Note: the PDK is modified. The flow below ran on ASAP7 with modified .lib files, in which the cells' delays, pin capacitances and power were randomly rescaled. The results are therefore not those of the original ASAP7. The other PDK files (.lef, .gds, wire RC) are unchanged.

<file path="config.mk">
export PLATFORM = asap7
export DESIGN_NAME = tis_any_writer
export DESIGN_NICKNAME = d
export VERILOG_FILES = /design/src/rtl/tis_any_writer_pkg.sv /design/src/rtl/tis_ack_prio.sv /design/src/rtl/tis_any_writer.sv
export SDC_FILE = /design/constraint.sdc
export NUM_CORES = 1
export LEC_CHECK = 0
export ABC_AREA = 1
export BUFFER_PORTS_ARGS = -buffer_cell BUFx2_ASAP7_75t_R
export CORE_AREA = 1 1 8.2 8.4
export CORNER = TC
export CTS_CLUSTER_DIAMETER = 50
export DETAILED_ROUTE_END_ITERATION = 12
export DIE_AREA = 0 0 9.2 9.4
export MAX_ROUTING_LAYER = M5
export PLACE_DENSITY = 0.83
export SLEW_MARGIN = 20
export SYNTH_ARGS = -nofsm -noshare
export SYNTH_HDL_FRONTEND = slang
export SYNTH_SLANG_ARGS = --single-unit
export TC_NLDM_LIB_FILES = /design/modified/asap7sc7p5t_AO_RVT_TT_nldm_211120.lib /design/modified/asap7sc7p5t_INVBUF_RVT_TT_nldm_220122.lib /design/modified/asap7sc7p5t_OA_RVT_TT_nldm_211120.lib /design/modified/asap7sc7p5t_SIMPLE_RVT_TT_nldm_211120.lib /design/modified/asap7sc7p5t_SEQ_RVT_TT_nldm_220123.lib
</file>
<file path="constraint.sdc">
# times in ps, capacitances in fF
create_clock -name clk -period 640 [get_ports clk]
set_input_delay 96 -clock clk [delete_from_list [all_inputs] [get_ports clk]]
set_output_delay 96 -clock clk [all_outputs]
set_load 5 [all_outputs]
</file>
<file path="src/rtl/tis_any_writer_pkg.sv">
// Shared link definitions for the TIS-100 node links: widths, link bit
// positions, direction codes, value range, FSM state type and small helpers
// to clamp a value and pack it onto a link bus.
package tis_any_writer_pkg;

  localparam int DATA_W    = 11;
  localparam int LINK_W    = 15;
  localparam int VALID_BIT = 11;
  localparam int ACK_BIT   = 13;

  // Direction codes double as bit indices into the {down,up,right,left} mask.
  localparam logic [1:0] DIR_L = 2'd0;
  localparam logic [1:0] DIR_R = 2'd1;
  localparam logic [1:0] DIR_U = 2'd2;
  localparam logic [1:0] DIR_D = 2'd3;

  localparam logic signed [DATA_W-1:0] TIS_MAX = 11'sd999;
  localparam logic signed [DATA_W-1:0] TIS_MIN = -11'sd999;

  typedef logic signed [DATA_W-1:0] tis_word_t;
  typedef logic [LINK_W-1:0]        link_t;

  typedef enum logic [1:0] {
    ST_IDLE   = 2'd0,
    ST_OFFER  = 2'd1,
    ST_RETIRE = 2'd2
  } wr_state_t;

  // Saturate a raw word into the TIS-100 value range.
  function automatic tis_word_t tis_clamp(input tis_word_t v);
    if (v > TIS_MAX)      return TIS_MAX;
    else if (v < TIS_MIN) return TIS_MIN;
    else                  return v;
  endfunction

  // Build an outgoing link word: data in the low bits, valid flag, rest zero.
  function automatic link_t link_pack(input tis_word_t d, input logic valid);
    link_t w;
    w                = '0;
    w[DATA_W-1:0]    = d;
    w[VALID_BIT]     = valid;
    return w;
  endfunction

endpackage

</file>
<file path="src/rtl/tis_ack_prio.sv">
// Combinational 4-way fixed-priority picker: LEFT > RIGHT > UP > DOWN.
// Input bit order is {down,up,right,left}; output is {hit, dir}.
// Shared by the ANY-write and ANY-read paths of a node.
module tis_ack_prio
  import tis_any_writer_pkg::*;
(
  input  logic [3:0] req,
  output logic       hit,
  output logic [1:0] dir
);

  // Lowest-numbered requesting port wins.
  always_comb begin
    // NOTE: every output gets a default first so no path leaves it unassigned
    // (an unassigned path in always_comb would infer a latch).
    hit = |req;
    dir = DIR_L;
    if (req[DIR_L])      dir = DIR_L;
    else if (req[DIR_R]) dir = DIR_R;
    else if (req[DIR_U]) dir = DIR_U;
    else if (req[DIR_D]) dir = DIR_D;
  end

endmodule

</file>
<file path="src/rtl/tis_any_writer.sv">
// Transmit side of a TIS-100 node link: MOV <src>, {UP|DOWN|LEFT|RIGHT|ANY}.
// One value is offered on every masked port; the first masked neighbour to
// ack takes it, the offer is retracted everywhere, and the writer then waits
// for all incoming acks to drop before accepting the next write.
// Optional feature: define TIS_ANY_LAST_EN to keep a last_dir register that
// records which port took each value; otherwise last_dir is tied to zero.
module tis_any_writer
  import tis_any_writer_pkg::*;
(
  input  logic              clk,
  input  logic              rst_n,
  input  logic              wr_req,
  input  logic [DATA_W-1:0] wr_data,
  input  logic [3:0]        wr_mask,
  output logic              busy,
  output logic              done,
  output logic [1:0]        last_dir,
  output logic [LINK_W-1:0] upOut,
  output logic [LINK_W-1:0] downOut,
  output logic [LINK_W-1:0] leftOut,
  output logic [LINK_W-1:0] rightOut,
  input  logic [LINK_W-1:0] up,
  input  logic [LINK_W-1:0] down,
  input  logic [LINK_W-1:0] left,
  input  logic [LINK_W-1:0] right
);

  wr_state_t  state_q, state_d;
  tis_word_t  data_q;
  logic [3:0] mask_q;
  logic       done_q;
  logic       load;
  logic       take;
  logic [3:0] ack_vec;
  logic       prio_hit;
  logic [1:0] prio_dir;
  link_t      offer_link;

  // Only ACK_BIT of each incoming bus matters to this side of the link.
  assign ack_vec = {down[ACK_BIT], up[ACK_BIT], right[ACK_BIT], left[ACK_BIT]};

  // Acks from ports we are not offering on never count.
  tis_ack_prio u_prio (
    .req (ack_vec & mask_q),
    .hit (prio_hit),
    .dir (prio_dir)
  );

  // Next-state logic: accept in IDLE, complete on the winning ack, then wait
  // for every neighbour to release its ack so a held ack cannot finish the
  // following write.
  always_comb begin
    state_d = state_q;
    load    = 1'b0;
    take    = 1'b0;
    case (state_q)
      ST_IDLE: begin
        if (wr_req && (wr_mask != 4'b0000)) begin
          load    = 1'b1;
          state_d = ST_OFFER;
        end
      end
      ST_OFFER: begin
        if (prio_hit) begin
          take    = 1'b1;
          state_d = ST_RETIRE;
        end
      end
      ST_RETIRE: begin
        if (ack_vec == 4'b0000) state_d = ST_IDLE;
      end
      default: state_d = ST_IDLE;
    endcase
  end

  // State, latched write operands and the done pulse.
  always_ff @(posedge clk or negedge rst_n) begin
    // NOTE: the operand registers are reset along with the FSM; they are a
    // handful of flops and a clean post-reset value keeps debug traces sane.
    if (!rst_n) begin
      state_q <= ST_IDLE;
      data_q  <= '0;
      mask_q  <= '0;
      done_q  <= 1'b0;
    end else begin
      // NOTE: non-blocking assignments so every register samples pre-edge
      // values regardless of statement order.
      state_q <= state_d;
      done_q  <= take;
      if (load) begin
        data_q <= tis_clamp(wr_data);
        mask_q <= wr_mask;
      end
    end
  end

`ifdef TIS_ANY_LAST_EN
  logic [1:0] last_dir_q;

  // Record the port that took the most recent value.
  always_ff @(posedge clk or negedge rst_n) begin
    if (!rst_n)    last_dir_q <= DIR_L;
    else if (take) last_dir_q <= prio_dir;
  end

  assign last_dir = last_dir_q;
`else
  assign last_dir = 2'b00;
`endif

  // The offer is decoded straight from state so reset retracts it at once.
  always_comb begin
    offer_link = link_pack(data_q, 1'b1);
    leftOut    = '0;
    rightOut   = '0;
    upOut      = '0;
    downOut    = '0;
    if (state_q == ST_OFFER) begin
      if (mask_q[DIR_L]) leftOut  = offer_link;
      if (mask_q[DIR_R]) rightOut = offer_link;
      if (mask_q[DIR_U]) upOut    = offer_link;
      if (mask_q[DIR_D]) downOut  = offer_link;
    end
  end

  assign busy = (state_q != ST_IDLE);
  assign done = done_q;

  // Incoming bus bits other than the acks belong to the read path.
  logic unused_link;
  assign unused_link = ^{up, down, left, right, prio_dir};

endmodule

</file>
<file path="asap7_excerpts/config.mk">
# From asap7/config.mk (excerpt)
# The design's config.mk overrides what is set with ?=.
export DONT_USE_CELLS          = *x1p*_ASAP7* *xp*_ASAP7*
export DONT_USE_CELLS          += SDF* ICG*
export MIN_ROUTING_LAYER       ?= M2
export MIN_CLK_ROUTING_LAYER   ?= M4
export MAX_ROUTING_LAYER       ?= M7
</file>
<file path="asap7_excerpts/tech.lef">
# From asap7/lef/asap7_tech_1x_201209.lef (excerpt)
LAYER M2
  TYPE ROUTING ;
  DIRECTION HORIZONTAL ;
  WIDTH 0.018 ;
  PITCH 0.045 0.036 ;
END M2
LAYER M3
  TYPE ROUTING ;
  DIRECTION VERTICAL ;
  PITCH 0.036 ;
  WIDTH 0.018 ;
END M3
LAYER M4
  TYPE ROUTING ;
  DIRECTION HORIZONTAL ;
  PITCH 0.048 ;
  WIDTH 0.024 ;
END M4
LAYER M5
  TYPE ROUTING ;
  DIRECTION VERTICAL ;
  PITCH 0.048 ;
  WIDTH 0.024 ;
END M5
LAYER M6
  TYPE ROUTING ;
  DIRECTION HORIZONTAL ;
  PITCH 0.064 ;
  WIDTH 0.032 ;
END M6
LAYER M7
  TYPE ROUTING ;
  DIRECTION VERTICAL ;
  PITCH 0.064 ;
  WIDTH 0.032 ;
  TYPE ROUTING ;
  DIRECTION VERTICAL ;
END M7
# From asap7/lef/asap7sc7p5t_28_R_1x_220121a.lef (excerpt)
SITE asap7sc7p5t
  CLASS CORE ;
  SIZE 0.054 BY 0.270 ;
END asap7sc7p5t
</file>
<file path="asap7_excerpts/setRC.tcl">
# From asap7/setRC.tcl (excerpt)
# kohm/um and fF/um, for estimates until the routed wires are extracted.
set_layer_rc -layer M2 -resistance 4.62311E-02 -capacitance 1.84542E-01
set_layer_rc -layer M3 -resistance 3.63251E-02 -capacitance 1.53955E-01
set_layer_rc -layer M4 -resistance 2.03083E-02 -capacitance 1.89434E-01
set_layer_rc -layer M5 -resistance 1.93005E-02 -capacitance 1.71593E-01
set_layer_rc -layer M6 -resistance 1.18619E-02 -capacitance 1.76146E-01
set_layer_rc -layer M7 -resistance 1.25311E-02 -capacitance 1.47030E-01
set_wire_rc -signal -resistance 3.23151E-02 -capacitance 1.73323E-01
set_wire_rc -clock -resistance 5.13971E-02 -capacitance 1.44549E-01
</file>
<file path="asap7_excerpts/modified/cells.lib">
/* modified .lib (not the original values) */
/* Excerpt of the modified library that the flow read. It holds, for a selection of cell families,
   the type with the most total area after synthesis (run 1). Some cells of the worst setup path
   after layout (run 1) are included. Some of that path's arcs have their delay table, with only the
   index points near the path's slews and loads. Further tables are examples, with their first few
   index points only. Units and nominal conditions, the same in each file, are given once. Other
   cells, attributes and tables are omitted. */
/* /design/modified/asap7sc7p5t_AO_RVT_TT_nldm_211120.lib (modified) */
library (asap7sc7p5t_AO_RVT_TT_nldm_211120) {
  delay_model : table_lookup;
  capacitive_load_unit (1,ff);
  leakage_power_unit : "1pW";
  time_unit : "1ps";
  voltage_unit : "1V";
  input_threshold_pct_fall : 50;
  input_threshold_pct_rise : 50;
  nom_voltage : 0.7;
  output_threshold_pct_fall : 50;
  output_threshold_pct_rise : 50;
  slew_lower_threshold_pct_fall : 10;
  slew_lower_threshold_pct_rise : 10;
  slew_upper_threshold_pct_fall : 90;
  slew_upper_threshold_pct_rise : 90;
  lu_table_template (delay_template_7x7_x1) {
    variable_1 : input_net_transition;
    variable_2 : total_output_net_capacitance;
  }
  cell (AOI21x1_ASAP7_75t_R) {
    area : 0.11664;
    leakage_power () {
      value : 67.2883;
    }
    pin (Y) {
      direction : output;
      function : "(!A1 * !B) + (!A2 * !B)";
      timing () {
        related_pin : "A1";
        timing_sense : negative_unate;
        timing_type : combinational;
        cell_rise (delay_template_7x7_x1) {
          index_1 ("5, 10");
          index_2 ("0.36, 0.72, 1.44");
          values ( \
            "10.7734, 12.7882, 16.6595", \
            "12.4179, 14.4135, 18.308" \
          );
        }
      }
    }
    pin (A1) {
      direction : input;
      capacitance : 1.11252;
      rise_capacitance : 1.09883;
      fall_capacitance : 1.11252;
    }
    pin (A2) {
      direction : input;
      capacitance : 0.963289;
      rise_capacitance : 0.963289;
      fall_capacitance : 0.962465;
    }
    pin (B) {
      direction : input;
      capacitance : 1.13437;
      rise_capacitance : 1.13437;
      fall_capacitance : 1.1324;
    }
  }
}
/* /design/modified/asap7sc7p5t_INVBUF_RVT_TT_nldm_220122.lib (modified) */
library (asap7sc7p5t_INVBUF_RVT_TT_nldm_211120) {
  lu_table_template (delay_template_7x7_x1) {
    variable_1 : input_net_transition;
    variable_2 : total_output_net_capacitance;
  }
  cell (BUFx2_ASAP7_75t_R) {
    area : 0.0729;
    leakage_power () {
      value : 69.5773;
    }
    pin (Y) {
      direction : output;
      function : "A";
      timing () {
        related_pin : "A";
        timing_sense : positive_unate;
        timing_type : combinational;
        cell_rise (delay_template_7x7_x1) {
          index_1 ("5, 10, 20");
          index_2 ("1.44, 2.88, 5.76, 11.52");
          values ( \
            "26.737, 31.9717, 41.4047, 59.4639", \
            "29.5436, 34.6683, 44.2742, 62.2259", \
            "34.644, 39.8034, 49.1948, 67.1422" \
          );
        }
      }
    }
    pin (A) {
      direction : input;
      capacitance : 0.582364;
      rise_capacitance : 0.582364;
      fall_capacitance : 0.582311;
    }
  }
  cell (INVx1_ASAP7_75t_R) {
    area : 0.04374;
    leakage_power () {
      value : 25.0678;
    }
    pin (Y) {
      direction : output;
      function : "!A";
      timing () {
        related_pin : "A";
        timing_sense : negative_unate;
        timing_type : combinational;
        cell_rise (delay_template_7x7_x1) {
          index_1 ("40, 80, 160");
          index_2 ("2.88, 5.76, 11.52");
          values ( \
            "43.766, 61.9409, 96.8952", \
            "60.0481, 84.1954, 120.827", \
            "82.2446, 115.895, 164.455" \
          );
        }
      }
    }
    pin (A) {
      direction : input;
      capacitance : 0.570334;
      rise_capacitance : 0.570334;
      fall_capacitance : 0.570075;
    }
  }
}
/* /design/modified/asap7sc7p5t_OA_RVT_TT_nldm_211120.lib (modified) */
library (asap7sc7p5t_OA_RVT_TT_nldm_211120) {
  lu_table_template (delay_template_7x7_x1) {
    variable_1 : input_net_transition;
    variable_2 : total_output_net_capacitance;
  }
  power_lut_template (power_template_7x7_x1) {
    variable_1 : input_transition_time;
    variable_2 : total_output_net_capacitance;
  }
  cell (OAI21x1_ASAP7_75t_R) {
    area : 0.11664;
    leakage_power () {
      value : 121.874;
    }
    pin (Y) {
      direction : output;
      function : "(!A1 * !A2) + (!B)";
      timing () {
        related_pin : "A1";
        timing_sense : negative_unate;
        timing_type : combinational;
        cell_rise (delay_template_7x7_x1) {
          index_1 ("5, 10");
          index_2 ("0.72, 1.44, 2.88");
          values ( \
            "12.8112, 16.3449, 23.3581", \
            "14.6923, 18.2615, 25.3189" \
          );
        }
      }
      internal_power () {
        related_pin : "B";
        when : "(!A1 * A2)";
        rise_power (power_template_7x7_x1) {
          index_1 ("5, 10, 20");
          index_2 ("0.72, 1.44");
          values ( \
            "0.319615, 0.323048", \
            "0.310305, 0.316522", \
            "0.30626, 0.308077" \
          );
        }
      }
    }
    pin (A1) {
      direction : input;
      capacitance : 1.19027;
      rise_capacitance : 1.19027;
      fall_capacitance : 1.17384;
    }
    pin (A2) {
      direction : input;
      capacitance : 1.01917;
      rise_capacitance : 1.01917;
      fall_capacitance : 1.01909;
    }
    pin (B) {
      direction : input;
      capacitance : 1.33824;
      rise_capacitance : 1.33595;
      fall_capacitance : 1.33824;
    }
  }
}
/* /design/modified/asap7sc7p5t_SIMPLE_RVT_TT_nldm_211120.lib (modified) */
library (asap7sc7p5t_SIMPLE_RVT_TT_nldm_211120) {
  lu_table_template (delay_template_7x7_x1) {
    variable_1 : input_net_transition;
    variable_2 : total_output_net_capacitance;
  }
  power_lut_template (power_template_7x7_x1) {
    variable_1 : input_transition_time;
    variable_2 : total_output_net_capacitance;
  }
  cell (AND3x1_ASAP7_75t_R) {
    area : 0.08748;
    leakage_power () {
      value : 62.4712;
    }
    pin (Y) {
      direction : output;
      function : "(A * B * C)";
      timing () {
        related_pin : "A";
        timing_sense : positive_unate;
        timing_type : combinational;
        cell_rise (delay_template_7x7_x1) {
          index_1 ("80, 160, 320");
          index_2 ("0.72, 1.44");
          values ( \
            "30.7721, 33.9201", \
            "38.399, 41.6598", \
            "48.8389, 52.4251" \
          );
        }
      }
      internal_power () {
        related_pin : "C";
        rise_power (power_template_7x7_x1) {
          index_1 ("5, 10");
          index_2 ("0.72, 1.44");
          values ( \
            "0.131725, 0.137471", \
            "0.127394, 0.132876" \
          );
        }
      }
    }
    pin (A) {
      direction : input;
      capacitance : 0.666423;
      rise_capacitance : 0.665685;
      fall_capacitance : 0.666423;
    }
    pin (B) {
      direction : input;
      capacitance : 0.624907;
      rise_capacitance : 0.624907;
      fall_capacitance : 0.611444;
    }
    pin (C) {
      direction : input;
      capacitance : 0.624088;
      rise_capacitance : 0.624088;
      fall_capacitance : 0.609383;
    }
  }
  cell (NAND2x1_ASAP7_75t_R) {
    area : 0.08748;
    leakage_power () {
      value : 43.793;
    }
    pin (Y) {
      direction : output;
      function : "(!A) + (!B)";
      timing () {
        related_pin : "A";
        timing_sense : negative_unate;
        timing_type : combinational;
        cell_rise (delay_template_7x7_x1) {
          index_1 ("5, 10");
          index_2 ("0.72, 1.44, 2.88");
          values ( \
            "11.311, 14.542, 20.8439", \
            "13.1808, 16.5179, 22.7987" \
          );
        }
      }
    }
    pin (A) {
      direction : input;
      capacitance : 0.901067;
      rise_capacitance : 0.901067;
      fall_capacitance : 0.868114;
    }
    pin (B) {
      direction : input;
      capacitance : 0.901201;
      rise_capacitance : 0.899847;
      fall_capacitance : 0.901201;
    }
  }
  cell (NOR2x1_ASAP7_75t_R) {
    area : 0.08748;
    leakage_power () {
      value : 49.2377;
    }
    pin (Y) {
      direction : output;
      function : "(!A * !B)";
      timing () {
        related_pin : "A";
        timing_sense : negative_unate;
        timing_type : combinational;
        cell_rise (delay_template_7x7_x1) {
          index_1 ("5, 10");
          index_2 ("0.72, 1.44");
          values ( \
            "15.0987, 19.6631", \
            "17.5449, 22.1452" \
          );
        }
      }
    }
    pin (A) {
      direction : input;
      capacitance : 1.0314;
      rise_capacitance : 0.992655;
      fall_capacitance : 1.0314;
    }
    pin (B) {
      direction : input;
      capacitance : 1.0477;
      rise_capacitance : 1.0477;
      fall_capacitance : 1.04515;
    }
  }
  cell (OR2x2_ASAP7_75t_R) {
    area : 0.08748;
    leakage_power () {
      value : 73.5911;
    }
    pin (Y) {
      direction : output;
      function : "(A) + (B)";
      timing () {
        related_pin : "A";
        timing_sense : positive_unate;
        timing_type : combinational;
        cell_rise (delay_template_7x7_x1) {
          index_1 ("5, 10, 20");
          index_2 ("1.44, 2.88, 5.76");
          values ( \
            "16.0735, 19.0044, 24.2474", \
            "17.6061, 20.5508, 25.7962", \
            "20.5315, 23.4382, 28.6814" \
          );
        }
      }
    }
    pin (A) {
      direction : input;
      capacitance : 0.435777;
      rise_capacitance : 0.426094;
      fall_capacitance : 0.435777;
    }
    pin (B) {
      direction : input;
      capacitance : 0.447857;
      rise_capacitance : 0.447857;
      fall_capacitance : 0.446821;
    }
  }
  cell (TIEHIx1_ASAP7_75t_R) {
    area : 0.04374;
    leakage_power () {
      value : 0.429648;
    }
    pin (H) {
      direction : output;
      function : "1";
    }
  }
}
/* /design/modified/asap7sc7p5t_SEQ_RVT_TT_nldm_220123.lib (modified) */
library (asap7sc7p5t_SEQ_RVT_TT_nldm_220123) {
  lu_table_template (delay_template_7x7) {
    variable_1 : input_net_transition;
    variable_2 : total_output_net_capacitance;
  }
  power_lut_template (passive_power_template_7x1) {
    variable_1 : input_transition_time;
  }
  cell (DFFASRHQNx1_ASAP7_75t_R) {
    area : 0.37908;
    leakage_power () {
      value : 216.416;
    }
    pin (QN) {
      direction : output;
      function : "IQN";
      timing () {
        related_pin : "CLK";
        timing_sense : non_unate;
        timing_type : rising_edge;
        cell_fall (delay_template_7x7) {
          index_1 ("20, 40, 80");
          index_2 ("1.44, 2.88, 5.76, 11.52");
          values ( \
            "91.6645, 104.844, 124.32, 155.671", \
            "99.8788, 113.062, 132.544, 163.917", \
            "111.795, 124.982, 144.469, 175.847" \
          );
        }
      }
    }
    pin (CLK) {
      direction : input;
      capacitance : 0.388835;
      rise_capacitance : 0.388835;
      fall_capacitance : 0.387321;
      internal_power () {
        when : "(!D * !RESETN * !SETN * !QN)";
        rise_power (passive_power_template_7x1) {
          index_1 ("5, 10, 20");
          values ( \
            "0.371149, 0.36711, 0.360327" \
          );
        }
      }
    }
    pin (D) {
      direction : input;
      capacitance : 0.47181;
      rise_capacitance : 0.47181;
      fall_capacitance : 0.469354;
    }
    pin (RESETN) {
      direction : input;
      capacitance : 0.621424;
      rise_capacitance : 0.621424;
      fall_capacitance : 0.619352;
    }
    pin (SETN) {
      direction : input;
      capacitance : 0.906738;
      rise_capacitance : 0.904882;
      fall_capacitance : 0.906738;
    }
    ff (IQN,IQNN) {
      clear : "!SETN";
      clocked_on : "CLK";
      next_state : "!D";
      preset : "!RESETN";
    }
  }
}
</file>
# results with the modified .lib
# After elaboration in Yosys (flattened, before gate mapping)
# Cells that the tools add are included.
dict set report totals {
  ff_bits 18
  latchBits 0
  ram_bits 0
  romBits 0
  out_inout_bits 64
  word_cells 37
  memories 0
}
dict set report classes {
  add_sub_neg 0
  multipliers 0
  div 0
  order_cmp 2
  n_eq_ne 5
  shifts 0
  mux 18
  bitwise_logic 1
  reduce_logical 7
}
# operator count
set op_table {}
lappend op_table {{2-to-1 mux 12 bit} 8}
lappend op_table {{2-to-1 mux 11 bit} 2}
lappend op_table {{> comparator 11 bit, second input constant} 1}
lappend op_table {{< comparator 11 bit, second input constant} 1}
lappend op_table {{2-to-1 mux 2 bit} 3}
lappend op_table {{!= test 2 bit, second input constant} 3}
lappend op_table {{one-hot mux 2 bit (3 select lines)} 1}
lappend op_table {{AND 4 bit} 1}
lappend op_table {{logical NOT 4 bit} 1}
lappend op_table {{2-to-1 mux 1 bit} 4}
lappend op_table {{nonzero test 4 bit} 1}
lappend op_table {{OR reduction 4 bit} 1}
lappend op_table {{AND reduction 3 bit} 1}
lappend op_table {{== test 2 x 1 -> 1 bit, second input constant} 1}
lappend op_table {{== test 2 bit, second input constant} 1}
lappend op_table {{logical NOT 2 bit} 1}
lappend op_table {{nonzero test 2 bit} 1}
lappend op_table {{logical AND 1 bit} 1}

# Longest topological paths before layout
# Gate-level depths: netlist (run 1).
dict set report logic_depth {
  ltp_word 4
  depth_mapped 6
}

# By module
# A second synthesis (run 1) with hierarchy kept.
dict set report unflattened {
  hier_cells 190
  area_unflattened_um2 21.578
}
# mod n_inst cells_each area_each_um2
set modules_own_cells {}
lappend modules_own_cells {tis_any_writer 1 182 20.966}
lappend modules_own_cells {tis_ack_prio 1 8 0.612}

# Least setup slack after synthesis (run 1)
# No wires, ideal clock.
dict set report synth_timing {
  path_type {register to output}
  startpoint {register state_q[0]}
  endpoint {output downOut[0]}
  t_arrival_ps 241.6
  path_slack_ps 302.4
  path_stages_with_launch 5
  n_path_buf 1
  cell_sequence {DFFASRHQNx1 INVx1 AND2x4 BUFx6f AND3x1}
}
dict set report synth_between {
  elab_chain_len 2
}
# item line
set synth_rtl {}
lappend synth_rtl {{from (decl)} tis_any_writer.sv:28} ;# wr_state_t state_q, state_d;
lappend synth_rtl {{from (signal assigned)} tis_any_writer.sv:88} ;# state_q <= state_d;
lappend synth_rtl {{== test 2 x 1 -> 1 bit} tis_any_writer.sv:118} ;# if (state_q == ST_OFFER) begin
lappend synth_rtl {{2-to-1 mux 12 bit} tis_any_writer.sv:118}
lappend synth_rtl {{to (decl)} tis_any_writer.sv:19} ;# output logic [LINK_W-1:0] downOut,
# Every way passes these cells.

# Worst setup path in the final report (run 1)
dict set report layout_timing {
  startpoint {register mask_q[3]}
  endpoint {output downOut[11]}
}
dict set report layout_between {
  elab_chain_len 2
}
# item line
set layout_rtl {}
lappend layout_rtl {{from (decl)} tis_any_writer.sv:30} ;# logic [3:0] mask_q;
lappend layout_rtl {{from (signal assigned)} tis_any_writer.sv:92} ;# mask_q <= wr_mask;
lappend layout_rtl {{2-to-1 mux 12 bit} tis_any_writer.sv:122} ;# if (mask_q[DIR_D]) downOut = offer_link;
lappend layout_rtl {{2-to-1 mux 12 bit} tis_any_writer.sv:118}
# Every way passes these cells.

# The excerpt's cells in the synthesized netlist (run 1)
# cell count area_um2
set synth_cell_usage {}
lappend synth_cell_usage {DFFASRHQNx1 18 6.823}
lappend synth_cell_usage {AND3x1 50 4.374}
lappend synth_cell_usage {OAI21x1 16 1.866}
lappend synth_cell_usage {BUFx2 18 1.312}
lappend synth_cell_usage {INVx1 26 1.137}
lappend synth_cell_usage {NAND2x1 13 1.137}
lappend synth_cell_usage {AOI21x1 5 0.583}
lappend synth_cell_usage {OR2x2 4 0.350}
lappend synth_cell_usage {NOR2x1 2 0.175}
lappend synth_cell_usage {TIEHIx1 1 0.044}
lappend synth_cell_usage {{types not in the excerpt (12)} 32 3.937}
lappend synth_cell_usage {{all cells} 185 21.739}

# Worst setup path after layout (run 1), arc by arc
# With extracted wires. A load is pins plus wire; the timer also models wire resistance, so a delay can differ from the table's value at that load.
dict set report layout_launch {
  path_type {register to output}
  launch_clk_at_ps 71.2
}
# cell arc edge_in_out wire_delay_in_ps input_transition_ps output_load_fF cell_delay_ps t_out_ps
set layout_path_arcs {}
lappend layout_path_arcs {DFFASRHQNx1 {CLK -> QN} {rise -> fall} 0.0 43.1 3.44 117.7 188.9}
lappend layout_path_arcs {INVx1 {A -> Y} {fall -> rise} 0.3 61.8 9.92 98.9 288.0}
lappend layout_path_arcs {AND3x1 {A -> Y} {rise -> rise} 1.5 153.8 0.69 37.7 327.2}
lappend layout_path_arcs {BUFx2 {A -> Y} {rise -> rise} 0.1 12.7 5.16 43.4 370.7}
dict set report layout_path_end {
  t_arrival_ps 371.1
  required_time_ps 544.0
  path_slack_ps 172.9
}

# results with the modified .lib
==> results of run 1 <==
[final cells by class]
class                   count  area (µm²)  area share (%)
multi-input cells         115        11.4            40.9
well taps                  54        1.57            5.66
repair buffers             71        5.18            18.6
clock buffers               4       0.335            1.20
inverters                  26        1.14            4.09
tie cells                  32        1.40            5.03
flip-flops and latches     18        6.82            24.5
[cell usage in the layout (no fill, tap or decap), types with 2 or more instances in the layout]
cell type and instances:
DFFASRHQNx1 18, AND2x2 10, TIELOx1 14, AND3x1 50, OAI21x1 16, NAND3x1 2
AOI21x1 5, BUFx2 74, NOR2x1 2, INVx1 26, NAND2x1 13, OR3x1 2
OR2x2 4, TIEHIx1 18, NAND2x2 6
[critical path: cells and delay by family, from the launching register on]
family                 cells  cell delay (ps)
buffers and inverters      2              142
flip-flops                 1              118
AND/OR/NAND/NOR            1               38
[sequential cells by signal, indices dropped and copies added, names as in the netlist]
name and flops:
done 1, state_q 2, mask_q 4, data_q 11
[cell families after synthesis]
kind of cell | after synthesis | share of synthesized area (%)
AOI/OAI and AO/OA | 22 | 11.7
buffers and inverters | 50 | 15.8
DFF | 18 | 31.4
other | 2 | 0.402
and+or+nand+nor | 93 | 40.6
[how the worst max path moves through the flow]
stage                          start          end  slack, ps  depth (start not counted)
after CTS                  mask_q[3]  downOut[11]        174                          3
after floorplan           state_q[0]   downOut[0]        302                          4
final                      mask_q[3]  downOut[11]        173                          3
after global routing       mask_q[3]   downOut[1]        157                          3
after global placement     mask_q[3]  downOut[11]        266                          3
after detailed placement   mask_q[3]  downOut[11]        265                          3
[metal layers]
metal | GRT usage [%] | share of wire (%) | up-vias
M1 | - | - | 713
M2 | 16.5 | 42 | 883
M3 | 12.0 | 44 | 129
M4 | 1.02 | 6.3 | 42
M5 | 3.63 | 7.2 | 0
M6 | - | 0 | 0
M7 | - | 0 | -
[power groups by stage]
stage	Sequential (mW)	Clock, mW	Combinational [mW]
floorplan	0.0896	0	0.151
global placement	0.0913	0	0.165
detailed placement	0.0916	0	0.167
CTS	0.0896	0.0178	0.167
global route	0.0906	0.0189	0.173
finish	0.0895	0.0176	0.166
==> reports/metrics.csv, run 1 <==
metric,value,unit
M4 Routed Length,30,µm
CORE AREA,52.0,µm²
skew final,5.56,ps
die area,86.5,µm²
Max stage delay on crit path,118,ps
"Area growth, synth to finish",28.0,%
Netlist cell types,22,
Post-Syn Area,21.7,µm²
sequential power share,32.7,%
WL/cell,1.48,µm
CP required,544,ps
Placed Cells,316,
Routability Congestion,0.523,
Synth area leaders,"DFFASRHQNx1 (31%), AND3x1 (20%), OAI21x1 (8.6%)",
initial core utilization,41.8,%
Sw Ratio,47.3,%
WS Path Type,reg -> out,
first-pass GRT wire length,768,µm
TritonRoute pass-1 iters,2,
antenna-violating nets left,0,
# clock sinks,18,
total power,0.273,mW
Synth area leader,DFFASRHQNx1,
ys flop type,DFFASRHQNx1,
Clock Path Buffers,2,
pin count of the biggest net entering global routing,47,
Fin. Hold Viols,0,
Clk network pwr share,6.4,%
drt via density,5.52,
Yosys reg bits,18,
# fillers,309,
static leakage,12.7,nW
Int Power,0.144,mW
Critical Path Start Type,register,
Crit. End Element,output pin,
Cell Pwr Density,9820,nW/µm²
Antenna Cells,0,
vias in the first global route,1698,
Initial DRC Count,35,
Root Driver,BUFx2,
num rows,27,
Relative slew margins,47.4,%
fin. max-slew vios,0,
PortBufs,71,
outcome,finished clean,
switching power,0.129,mW
GRT Residual Overflow,0,
worst setup margin,173,ps
synthesized area per cell,0.118,µm²
M3 Wirelength,209,µm
Post-Route WL,474,µm
RR Startpoint,mask_q[1],
unrepaired setup endpoints after global routing,false,
Reg2Reg Depth,5,
Slew @ Worst Pin,168,ps
"non-filler cells, final",320,
share of layout cells above drive strength 1,36.8,%
Skew-Pair Late Insertion Delay,71,ps
Worst path slowest cell,DFFASRHQNx1,
WL M2,199,µm
Peak VDD IR,2.04,mV
Setup Total Neg Slack,0,ps
Mapped Cells,185,
Reg2Reg Setup Slack,316,ps
DP HPWL,402,µm
part of the Yosys area used for sequential elements,31.4,%
part of the cycle the worst path needs,73.0,%
H-tree levels,1,
Util after Layout,53.6,%
"CTS clk-pin slew, worst paths",43,ps
# hold bufs at CTS,0,
Die X,9.20,µm
Post-layout nets,345,
pre-CTS WS,265,ps
residual DRC count,0,
HP Class,in -> async,
Synth top cells by count,"AND3x1 (50), INVx1 (26), BUFx2 (18), DFFASRHQNx1 (18), OAI21x1 (16)",
gr usage total,8.80,%
Post-CTS Setup Repair Bufs,0,
CP Max Fanout,12,
maxcap violations,0,
"Setup violations, final",0,
IO Pins,142,
hold_ws,21.1,ps
Tmin final,467,ps
Synth async-reset ratio,100,%
CTS tree,done,
yosys warns,1,
cts repair resizes,0,
Comb power frac,60.8,%
fin area,27.8,µm²
"Arr. time, crit path",371,ps
worst r2r dst,state_q[1],
post-synth top area share,31.4,%
"count leader, synth",AND3x1,
total CTS buffers,3,
Die Height,9.40,µm
placed cell areas,27.5,µm²
fmax,2.14,GHz
vias,1767,
"Critical Path, Cell by Cell",INVx1 -> AND3x1 -> BUFx2,
No activity file was read; power rests on OpenSTA's default activity.
==> run 2: changes to the inputs <==
- CORE_AREA: 1 1 8.2 8.4 -> 1 1 8.4 8.6
- DIE_AREA: 0 0 9.2 9.4 -> 0 0 9.4 9.6
- PLACE_DENSITY: 0.83 -> 0.79
- clock period: 640 -> 432 ps (I/O delays scaled with it)
# results with the modified .lib
==> run 2 against run 1 <==
Final area up 0.73%. Clock skew down 1.8 ps. Final cell count up 0.63%. Clock power up 17%. Total power up 49%. Via count up 5.0%. Critical path depth up 1. Routed wire length up 8.0%. Worst hold slack worse by 9.8 ps. Register-to-register slack worse by 170 ps. Clock-buffer cell count down 1. Die area up 4.3%.
==> reports/metrics.csv, run 2 (synthesis gave the netlist of run 1 again) <==
metric,value,unit,change
outcome,finished clean,,
drt via density,5.76,,+4.4%
vias,1856,,+5.0%
TritonRoute pass-1 iters,2,,unchanged
"Critical Path, Cell by Cell",INVx2 -> AND2x4 -> AND3x1 -> BUFx2,,
HP Class,in -> reg,,
Initial DRC Count,32,,-8.6%
Post-layout nets,348,,+0.87%
WL/cell,1.59,µm,+7.3%
"CTS clk-pin slew, worst paths",42,ps,about the same
Die X,9.40,µm,+2.2%
skew final,3.77,ps,-1.79 ps
Util after Layout,52.4,%,-1.2 points
Routability Congestion,0.518,,-0.96%
share of layout cells above drive strength 1,39.2,%,+2.3 points
initial core utilization,40.6,%,-1.2 points
part of the cycle the worst path needs,96.3,%,
most frequent cells in the layout,"BUFx2 (75), AND3x1 (50), INVx1 (21)",,
Reg2Reg Setup Slack,143,ps,-173 ps
GRT Residual Overflow,0,,unchanged
Relative slew margins,66.1,%,+19 points
maxcap violations,0,,unchanged
Buffers & Inverters on Critical Path,2,,unchanged
"Area growth, synth to finish",29.0,%,
DP HPWL,422,µm,+4.8%
worst r2r dst,state_q[1],,
"Setup violations, final",0,,unchanged
pre-CTS WS,86.2,ps,-179 ps
pin count of the biggest net entering global routing,47,,unchanged
Reg2Reg Depth,5,,unchanged
WS Path Type,reg -> out,,
Root Driver,BUFx2,,
"most common cell after layout, fill and taps aside",BUFx2,,
antenna-violating nets left,0,,unchanged
IO Pins,142,,unchanged
Hold Path End,data_q[2],,
total CTS buffers,3,,unchanged
Reg area,6.82,µm²,unchanged
Clock Path Buffers,2,,unchanged
Setup Total Neg Slack,0,ps,unchanged
Largest Register,data_q,,
Slew @ Worst Pin,109,ps,-59.9 ps
Tmin final,416,ps,
area of the multi-input gates,11.4,µm²,unchanged
Placed Cells,316,,unchanged
Critical Path Start Type,register,,
gr usage total,9.00,%,+0.20 points
residual DRC count,0,,unchanged
worst setup margin,15.9,ps,-157 ps
PortBufs,71,,unchanged
num rows,27,,unchanged
Post-Route WL,512,µm,+8.0%
Die Height,9.60,µm,+2.1%
"Arr. time, crit path",351,ps,-20 ps
Hold Path Stages,3,,
H-tree levels,1,,unchanged
RR Startpoint,mask_q[1],,
unrepaired setup endpoints after global routing,false,,
fmax,2.40,GHz,
first-pass GRT wire length,784,µm,+2.1%
Max stage delay on crit path,113,ps,-5 ps
CTS tree,done,,
Antenna Cells,0,,unchanged
Hold Crit Start,wr_data[2],,
CP Max Fanout,46,,+34
vias in the first global route,1731,,+1.9%
total power,0.407,mW,+49%
static leakage,12.8,nW,+1.1%
Crit. End Element,output pin,,
"non-filler cells, final",322,,+0.63%
number of flip-flops in the largest register,11,,unchanged
die area,90.2,µm²,+4.3%
Worst path slowest cell,DFFASRHQNx1,,
Cell Pwr Density,14500,nW/µm²,+48%
CP required,367,ps,-177 ps
"Largest delay share family, worst path",flip-flops,,
CORE AREA,53.5,µm²,+3.0%
# fillers,331,,+7.1%
Top Registers,"data_q: 11 flops, mask_q: 4 flops, state_q: 2 flops",,
Skew-Pair Late Insertion Delay,70,ps,about the same
fin. max-slew vios,0,,unchanged
Fin. Hold Viols,0,,unchanged
# clock sinks,18,,unchanged
Peak VDD IR,2.74,mV,+34%
-- run 2: cell type report --
class                      instances  area share (%)
timing repair buffer              74            19.3
tie                               32            4.99
inverter                          26            4.32
clock buffer                       3           0.780
sequential                        18            24.3
tap                               54            5.62
multi-input combinational        115            40.6
-- run 2: timing repair --
item	4_1_cts	5_1_grt
hold endpoints to repair	18	0
hold buffers	1	0
endpoints found under the setup margin	8	41
pin swaps	0	0
setup buffers	0	2
resized for setup	3	2
-- run 2: through the flow --
stage                     hold WS [ps]  area [µm²]
after floorplan                   34.1        23.1
after CTS                         11.0        27.8
final                             11.3        28.0
after detailed placement          79.7        27.5
after global placement            78.1        27.5
after global routing              8.16        28.0
-- run 2: how the worst max path moves through the flow --
stage,cells past startpoint,endpoint,start
after floorplan,4,downOut[0],state_q[0]
after global placement,3,downOut[11],mask_q[3]
after detailed placement,3,downOut[11],mask_q[3]
after CTS,3,leftOut[1],mask_q[0]
after global routing,4,leftOut[4],state_q[0]
final,4,leftOut[5],state_q[0]
-- run 2: power by group --
group,switching [mW],leakage [nW],internal (mW)
clock network,0.0131,0.104,0.00748
logic,0.162,10.4,0.0905
registers,0.0209,2.33,0.114
-- run 2: tightest hold or removal path: stages --
cell and delay, ps:
BUFx2 26, OAI21x1 12, AOI21x1 12
-- run 2: routing by layer --
metal | up-vias | wire length, µm | track usage (%)
M1 | 718 | - | -
M2 | 950 | 182 | 14.8
M3 | 144 | 226 | 12.9
M4 | 44 | 60 | 2.37
M5 | 0 | 43 | 3.94
M6 | 0 | 0 | -
M7 | - | 0 | -
==> run 3: changes to the inputs <==
- RECOVER_POWER: not set -> 100
# results with the modified .lib
==> run 3 against run 2 <==
Critical path depth unchanged. Non-clock buffer count unchanged. Sequential share of layout area rose by 0.10 points. Critical path type unchanged. Via count decreased by 2.5%. Total power shrank 0.13%. First-iteration DRC count decreased by 44%. Global-route usage unchanged. Clock skew is 0.36 ps higher.
==> reports/metrics.csv, run 3 (synthesis gave the netlist of run 1 again) <==
metric,value,unit,change
Slew @ Worst Pin,224,ps,+115 ps
outcome,finished clean,,
WL M2,179,µm,-1.6%
"Arr. time, crit path",351,ps,about the same
area of the multi-input gates,11.3,µm²,-1.0%
total CTS buffers,3,,unchanged
Cell Pwr Density,14600,nW/µm²,+0.29%
initial core utilization,40.6,%,unchanged
# clock sinks,18,,unchanged
Root Driver,BUFx2,,
skew final,4.14,ps,+0.365 ps
M3 Wirelength,221,µm,-2.2%
"most common cell after layout, fill and taps aside",BUFx2,,
"Critical Path, Cell by Cell",INVx2 -> AND2x4 -> AND3x1 -> BUFx2,,
IO Pins,142,,unchanged
M4 Routed Length,62,µm,+3.3%
Antenna Cells,0,,unchanged
Largest Register,data_q,,
WL/cell,1.57,µm,-0.98%
fmax,2.41,GHz,+0.19%
Worst path slowest cell,DFFASRHQNx1,,
Buffers & Inverters on Critical Path,2,,unchanged
num rows,27,,unchanged
Fin. Hold Viols,0,,unchanged
GRT Residual Overflow,0,,unchanged
TritonRoute pass-1 iters,3,,+1
maxcap violations,0,,unchanged
Die Height,9.60,µm,unchanged
Util after Layout,52.2,%,-0.22 points
H-tree levels,1,,unchanged
RR Startpoint,state_q[1],,
Reg area,6.82,µm²,unchanged
CP required,367,ps,about the same
residual DRC count,0,,unchanged
Relative slew margins,30.0,%,-36 points
Peak VDD IR,2.63,mV,-3.8%
share of layout cells above drive strength 1,38.8,%,-0.37 points
# fillers,331,,unchanged
Tmin final,415,ps,-0.775 ps
die area,90.2,µm²,unchanged
static leakage,12.8,nW,-0.58%
WS Path Type,reg -> out,,
vias,1810,,-2.5%
first-pass GRT wire length,784,µm,unchanged
Die X,9.40,µm,unchanged
"Largest delay share family, worst path",flip-flops,,
Crit. End Element,output pin,,
Hold Crit Start,wr_data[2],,
Max stage delay on crit path,113,ps,about the same
Post-layout nets,348,,unchanged
pin count of the biggest net entering global routing,47,,unchanged
Critical Path Start Type,register,,
CP Max Fanout,46,,unchanged
"Area growth, synth to finish",28.4,%,
Clock Path Buffers,2,,unchanged
Post-Route WL,507,µm,-0.98%
fin. max-slew vios,0,,unchanged
gr usage total,9.00,%,unchanged
PortBufs,71,,unchanged
DP HPWL,422,µm,unchanged
part of the cycle the worst path needs,96.1,%,-0.18 points
Critical Path Start,state_q[0],,
CTS tree,done,,
Skew-Pair Late Insertion Delay,70,ps,about the same
CORE AREA,53.5,µm²,unchanged
HP Class,in -> reg,,
vias in the first global route,1731,,unchanged
"Setup violations, final",0,,unchanged
number of flip-flops in the largest register,11,,unchanged
most frequent cells in the layout,"BUFx2 (75), AND3x1 (51), INVx1 (21)",,
Setup Total Neg Slack,0,ps,unchanged
unrepaired setup endpoints after global routing,false,,
drt via density,5.62,,-2.5%
"CTS clk-pin slew, worst paths",42,ps,about the same
Routability Congestion,0.518,,unchanged
Top Registers,"data_q: 11 flops, mask_q: 4 flops, state_q: 2 flops",,
Initial DRC Count,18,,-44%
antenna-violating nets left,0,,unchanged
==> run 3: through the flow <==
step	setup slack [ps]	total power [mW]	hold WS [ps]	instance area, µm²	std cells
after floorplan	126	0.357	34.1	23.1	215
after global placement	89.0	0.380	78.1	27.5	316
after detailed placement	86.2	0.384	79.7	27.5	316
after CTS	6.86	0.404	11.0	27.8	320
after global routing	2.59	0.421	8.16	27.9	322
final	16.7	0.407	11.3	27.9	322
==> run 3: area by class of cell <==
class	count	share of cell area, %
multi-input cells	115	40.4
flip-flops and latches	18	24.4
repair buffers	74	19.4
well taps	54	5.64
tie cells	32	5.01
inverters	26	4.33
clock buffers	3	0.783
==> run 3: worst paths after layout <==
check	end	slack [ps]	depth (start not counted)
min reg2reg	data_q[8]	79	1
max reg2reg	data_q[4]	67	4
min	data_q[2]	11	3
max	leftOut[1]	17	4
min in group asynchronous	done	17	2
max in group asynchronous	data_q[8]	382	2
==> run 3: power breakdown <==
part | switching [mW] | internal (mW) | leakage [nW]
clock | 0.0132 | 0.00748 | 0.104
combinational | 0.161 | 0.0909 | 10.3
sequential | 0.0208 | 0.113 | 2.33
total | 0.195 | 0.212 | 12.8
==> run 3: worst reg2reg max path, stage by stage, from the launching register on <==
cell and delay (ps):
DFFASRHQNx1 128, AND2x2 31, AND3x1 111, NAND2x1 46, OAI21x1 24
==> run 3: routing by layer <==
layer	track usage, %	up-vias	part of all wire [%]
M3	12.9	136	44
M6	-	0	0
M1	-	718	-
M4	2.37	44	12
M5	3.94	0	8.5
M7	-	-	0
M2	14.8	912	35
==> run 3: repair_timing <==
| action | in CTS | in global routing |
|---|---|---|
| resized for setup | 3 | 2 |
| endpoints found under the setup margin | 8 | 41 |
| endpoints found under the hold margin | 18 | 0 |
| hold buffers | 1 | 0 |
| setup buffers | 0 | 2 |
| gates cloned | 0 | 0 |
